**config.mk**
```make
export PLATFORM = asap7
export DESIGN_NAME = regression_evaluator_flat
export DESIGN_NICKNAME = d
export VERILOG_FILES = /design/src/rtl/regression_evaluator_if.sv /design/src/rtl/regression_evaluator.sv /design/src/flat_wrapper.sv
export SDC_FILE = /design/constraint.sdc
export NUM_CORES = 2
export LEC_CHECK = 0
export ABC_AREA = 1
export BUFFER_PORTS_ARGS = -buffer_cell BUFx2_ASAP7_75t_R
export CAP_MARGIN = 5
export CORE_MARGIN = 2.5
export CORE_UTILIZATION = 30
export CORNER = TC
export CTS_CLUSTER_SIZE = 28
export DETAILED_ROUTE_END_ITERATION = 8
export SKIP_CTS_REPAIR_TIMING = 1
export SLEW_MARGIN = 30
export SYNTH_ARGS = -nofsm -noshare
export SYNTH_HDL_FRONTEND = slang
export SYNTH_SLANG_ARGS = --single-unit
```
**constraint.sdc**
```tcl
# times in ps, capacitances in fF
create_clock -name clk -period 2190 [get_ports clk]
set_clock_uncertainty 10 [all_clocks]
set_input_delay 219 -clock clk [delete_from_list [all_inputs] [get_ports clk]]
set_output_delay 219 -clock clk [all_outputs]
set_load 0.5 [all_outputs]
```
**src/rtl/regression_evaluator_if.sv**
```systemverilog
// Sample-memory read port and prediction stream shared by the regression evaluator
// and its neighbours (sample memory upstream, prediction consumer downstream).
interface regression_evaluator_if #(
    parameter int W  = 20,
    parameter int AW = 8
);
    logic [AW-1:0] mem_addr;
    logic [W-1:0]  mem_X;
    logic [W-1:0]  mem_Y;
    logic          pred_valid;
    logic          pred_ready;
    logic [W-1:0]  pred_y;
    logic [W-1:0]  pred_err;

    modport master (
        output mem_addr,
        input  mem_X,
        input  mem_Y,
        output pred_valid,
        input  pred_ready,
        output pred_y,
        output pred_err
    );

    modport slave (
        input  mem_addr,
        output mem_X,
        output mem_Y,
        input  pred_valid,
        output pred_ready,
        input  pred_y,
        input  pred_err
    );
endinterface

```
**src/rtl/regression_evaluator.sv**
```systemverilog
// Re-reads the X/Y dataset with captured coefficients B0/B1, streams y_hat and the
// residual per sample, and accumulates a saturating sum of squared residuals.
module regression_evaluator #(
    parameter int N    = 150,
    parameter int W    = 20,
    parameter int AW   = 8,
    parameter int SSEW = 40
) (
    input  logic                   clk,
    input  logic                   rst,
    input  logic                   i_start,
    input  logic [W-1:0]           i_b0,
    input  logic [W-1:0]           i_b1,
    regression_evaluator_if.master bus,
    output logic [SSEW-1:0]        o_sse,
    output logic                   o_busy,
    output logic                   o_done
);
    localparam int PW   = 2 * W;
    localparam int SUMW = ((SSEW > PW) ? SSEW : PW) + 1;
    localparam logic [SUMW-1:0] SSE_MAX  = {{(SUMW - SSEW){1'b0}}, {SSEW{1'b1}}};
    localparam logic [AW-1:0]   LAST_IDX = AW'(N - 1);

    typedef enum logic [2:0] {
        IDLE,
        FETCH,
        COMPUTE,
        PRESENT,
        DONE
    } state_t;

    state_t          r_state;
    state_t          w_next;
    logic [AW-1:0]   r_idx;
    logic [W-1:0]    r_b0;
    logic [W-1:0]    r_b1;
    logic [W-1:0]    r_predY;
    logic [W-1:0]    r_predErr;
    logic            r_predValid;
    logic [SSEW-1:0] r_sse;

    logic [W-1:0]    w_prodLo;
    logic [W-1:0]    w_predY;
    logic [W-1:0]    w_err;
    logic [W-1:0]    w_mag;
    logic [PW-1:0]   w_sq;
    logic [SUMW-1:0] w_sum;
    logic [SSEW-1:0] w_sseNext;
    logic            w_accept;

    assign w_accept = r_predValid & bus.pred_ready;

    // Squaring the magnitude of the signed residual gives the same result as a signed
    // square, and keeps the most negative value (magnitude 2^(W-1)) exact.
    always_comb begin
        w_prodLo  = r_b1 * bus.mem_X;
        w_predY   = r_b0 + w_prodLo;
        w_err     = bus.mem_Y - w_predY;
        w_mag     = w_err[W-1] ? (~w_err + W'(1)) : w_err;
        w_sq      = PW'(w_mag) * PW'(w_mag);
        w_sum     = SUMW'(r_sse) + SUMW'(w_sq);
        w_sseNext = (w_sum > SSE_MAX) ? SSE_MAX[SSEW-1:0] : w_sum[SSEW-1:0];
    end

    always_ff @(posedge clk) begin
        if (rst) begin
            r_state <= IDLE;
        end else begin
            r_state <= w_next;
        end
    end

    always_comb begin
        w_next = r_state;
        case (r_state)
            IDLE:    if (i_start) w_next = FETCH;
            FETCH:   w_next = COMPUTE;
            COMPUTE: w_next = PRESENT;
            PRESENT: if (w_accept) w_next = (r_idx == LAST_IDX) ? DONE : FETCH;
            DONE:    w_next = IDLE;
            default: w_next = IDLE;
        endcase
    end

    // The last index is left in place after the final handshake; the next start clears it.
    always_ff @(posedge clk) begin
        if (rst) begin
            r_idx       <= '0;
            r_b0        <= '0;
            r_b1        <= '0;
            r_predY     <= '0;
            r_predErr   <= '0;
            r_predValid <= 1'b0;
            r_sse       <= '0;
        end else begin
            case (r_state)
                IDLE: begin
                    if (i_start) begin
                        r_b0  <= i_b0;
                        r_b1  <= i_b1;
                        r_idx <= '0;
                        r_sse <= '0;
                    end
                end
                COMPUTE: begin
                    r_predY     <= w_predY;
                    r_predErr   <= w_err;
                    r_sse       <= w_sseNext;
                    r_predValid <= 1'b1;
                end
                PRESENT: begin
                    if (w_accept) begin
                        r_predValid <= 1'b0;
                        if (r_idx != LAST_IDX) r_idx <= r_idx + AW'(1);
                    end
                end
                default: ;
            endcase
        end
    end

    assign bus.mem_addr   = r_idx;
    assign bus.pred_valid = r_predValid;
    assign bus.pred_y     = r_predY;
    assign bus.pred_err   = r_predErr;
    assign o_sse          = r_sse;
    assign o_busy         = (r_state != IDLE);
    assign o_done         = (r_state == DONE);
endmodule

```
**src/flat_wrapper.sv**
```systemverilog
// flat-port wrapper written by rule: the top's interface ports become plain ports
module regression_evaluator_flat 
#(
    parameter int N    = 150,
    parameter int W    = 20,
    parameter int AW   = 8,
    parameter int SSEW = 40
)
  (clk, rst, i_start, i_b0, i_b1, o_sse, o_busy, o_done, bus_mem_addr, bus_mem_X, bus_mem_Y, bus_pred_valid, bus_pred_ready, bus_pred_y, bus_pred_err);
  regression_evaluator_if #(.W(W), .AW(AW)) bus_i ();
  input  logic clk;
  input  logic rst;
  input  logic i_start;
  input  logic [W-1:0] i_b0;
  input  logic [W-1:0] i_b1;
  output logic [SSEW-1:0] o_sse;
  output logic o_busy;
  output logic o_done;
  output wire logic [$bits(bus_i.mem_addr)-1:0] bus_mem_addr;
  input wire logic [$bits(bus_i.mem_X)-1:0] bus_mem_X;
  input wire logic [$bits(bus_i.mem_Y)-1:0] bus_mem_Y;
  output wire logic [$bits(bus_i.pred_valid)-1:0] bus_pred_valid;
  input wire logic [$bits(bus_i.pred_ready)-1:0] bus_pred_ready;
  output wire logic [$bits(bus_i.pred_y)-1:0] bus_pred_y;
  output wire logic [$bits(bus_i.pred_err)-1:0] bus_pred_err;
  assign bus_mem_addr = bus_i.mem_addr;
  assign bus_i.mem_X = bus_mem_X;
  assign bus_i.mem_Y = bus_mem_Y;
  assign bus_pred_valid = bus_i.pred_valid;
  assign bus_i.pred_ready = bus_pred_ready;
  assign bus_pred_y = bus_i.pred_y;
  assign bus_pred_err = bus_i.pred_err;
  regression_evaluator #(.N(N), .W(W), .AW(AW), .SSEW(SSEW)) u_core (.clk(clk), .rst(rst), .i_start(i_start), .i_b0(i_b0), .i_b1(i_b1), .bus(bus_i), .o_sse(o_sse), .o_busy(o_busy), .o_done(o_done));
endmodule
```
==> impl_results.md <==
* Status: completed
* Length of routed M3 wiring at 4.99 mm
* Die height at 40.6 µm
* Slowest CP cell: FAx1
* Max Freq at between 0.4 and 0.5 GHz
* Final worst slack at between 70 and 80 ps
* Root Buffer Master: BUFx8
* Most frequent cells in the layout: INVx1 (693), XOR2x2 (360), FAx1 (355)
* Routed wire length at between 9 and 10 mm
* WP data arrival at between 2000 and 2500 ps
* Synth warnings at 1
* IO Count at ~180
* Worst EP required at 2246 ps
* Minimum clock period at 2118 ps
* Worst Hold Class: flip-flop to flip-flop
* Number of global-route vias before repair at between 20,000 and 25,000
* Worst slew pin tran at roughly 220 ps
* Max FO, Critical Path at 28
* Layout area overhead at 7.93%
* PortBufs at roughly 170
* Most common cell after layout, fill and taps aside: INVx1
* Syn avg cell area at roughly 0.11 µm²
* WL per Instance at ~2.6 µm
* Post-Place Worst Slack at -41.9 ps
* Wire length on M2 at 3.58 mm
* CTS buffer count at 17
* First drt pass iteration count at 4
* Skew-Pair Late Insertion Delay at slightly above 90 ps
* Grt ovf at 0
* Clock slew at reported path FFs at 15 ps
* Routed via count at approximately 27,000
* Fin crit share at between 90% and 100%
* Finish-stage setup viols at 0
* Aggregate global-route resource usage at under 10%
* Starting DRT DRC Count at between 500 and 600
* Worst Setup SP: bus_mem_X[9]
* Sequential fraction of the synthesis area at between 10% and 20%
* Fraction of layout cells with a size suffix above 1 at between 30% and 40%
* Synth Register Bits at around 130
* Largest net degree at the start of global routing at 52
* Antenna cell count at 0
* Most common cell on crit path: INVx1
* Max-slew violation count at 0
* Startpoint Class: primary input
* H-Tree Depth at 4
* Post-Syn Area at 380 µm²
* CTS tree: done
* # rows at 131
* Setup crit end kind: flip-flop
* CP Class: primary input to flip-flop
* Slowest cell delay on critical path at between 70 and 80 ps
* Reg2Reg Depth at between 60 and 70
* Asr flop ratio synth at 0%
* Final hold vios at 0
* Core area at between 0.001 and 0.0015 mm²
* Die area at 0.00165 mm²
* Final ANT Viol Nets at 0
* Nets@finish at approximately 4,000
* Max Root-Sink Buffers at 2
* DP HPWL at between 8 and 9 mm
* Sink Count at 132
* First-pass GRT wire length at between 10 and 15 mm
* Crit path depth at 63
* Max-cap violation count at 0
* Yosys cell types at 44
* Die width at between 40 and 50 µm
* Synth Instances at around 3,400
* CP delay by family, top: adder cells
* Residual DRC count at 0
* RR Startpoint: u_core.r_b1[5]$_SDFFE_PP0P_
* RePlAce Congestion at 0.588
* M4 wire len at 983 µm
* Post-Syn Nets at around 3,800
* Setup TNS at 0 ps
* Drt via density at about 7
* Ys flop type: DFFHQNx1
* CP Buf/Inv Count at 19
* Slew HR at 31.6%
* Starting density of the core at between 30% and 40%
* Hold depth at 1
* Hold Startpoint: u_core.bus.pred_y[6]$_SDFFE_PP0P_
cells in the mapped netlist, types with 4 or more instances:
master      n  area (µm²)
AND2x2    228        19.9
AND3x1     54        4.72
AO21x1    181        15.8
AO221x1     8        1.17
AO32x1     33        3.85
AOI21x1   162        18.9
AOI22x1     6       0.875
BUFx2      99        7.22
BUFx3       6       0.525
DFFHQNx1  132        38.5
FAx1      355        72.5
INVx1     698        30.5
INVx2      15       0.875
MAJx2      22        2.89
NAND2x1   284        24.8
NAND2x2    12        1.75
NAND3x1    34        5.45
NOR2x1    345        30.2
NOR2x2      8        1.17
NOR3x1     10        1.60
OA211x2    52        6.07
OA21x2     60        6.12
OAI21x1   101        11.8
OAI22x1     4       0.583
OR2x2       5       0.437
OR3x1      17        1.49
XNOR2x2    56        8.98
XOR2x2    360        57.7
layout make-up:
cell class	count	area [µm²]
Clock inverter	12	2.13
Fill cell	6080	846
Clock buffer	20	5.98
Tap cell	328	9.56
Sequential cell	132	38.5
Timing Repair Buffer	254	20.5
Inverter	716	31.7
Multi-Input combinational cell	2417	302
registers in the layout, indices dropped and copies added (netlist names):
signal                 flops
u_core.bus.pred_valid      1
u_core.r_b0               20
u_core.bus.pred_err       20
u_core.r_state             3
u_core.bus.pred_y         20
u_core.bus.mem_addr        8
u_core.r_b1               20
u_core.o_sse              40
logic make-up (layout without fill, tap and decap cells):
kind of cell | after synthesis | count (layout) | synth area share, %
AOI/OAI and AO/OA | 616 | 616 | 17.5
DFF | 132 | 132 | 10.1
xor gates and xnor gates | 417 | 417 | 17.6
adders and majority gates | 377 | 377 | 19.8
buffers and inverters | 825 | 1002 | 10.5
and+or+nand+nor | 1007 | 1007 | 24.4
layer usage:
| layer | part of all wire, % | GRT usage, % | vias up |
|---|---|---|---|
| M1 | - | - | 9864 |
| M2 | 36 | 15.9 | 15189 |
| M3 | 50 | 15.1 | 1347 |
| M4 | 9.9 | 2.36 | 191 |
| M5 | 3.4 | 1.85 | 4 |
| M6 | 0 | 0 | 0 |
| M7 | 0 | 0 | - |
path summary, 6_finish.rpt:
path | end | slack (ps)
worst max-delay path | u_core.o_sse[2]$_SDFFE_PP0P_ | 72
worst min-delay path | u_core.bus.pred_y[6]$_SDFFE_PP0P_ | 52
worst max register to register | u_core.o_sse[2]$_SDFFE_PP0P_ | 135
worst min register to register | u_core.bus.pred_y[6]$_SDFFE_PP0P_ | 52
stage by stage:
step | cells | hold WS, ps | utilization (%) | cell area (µm²)
6_report | 3879 | 51.6 | 32.7 | 410
5_1_grt | 3879 | 54.3 | 32.7 | 410
4_1_cts | 3863 | 51.8 | 32.5 | 408
3_5_place_dp | 3831 | 51.5 | 31.8 | 400
3_3_place_gp | 3829 | 52.2 | 31.8 | 400
2_1_floorplan | 3374 | 46.5 | - | 380
Power is left out: the tool's default activity adds up to more than one toggle a clock period on the data nets, which glitch-free logic cannot reach.
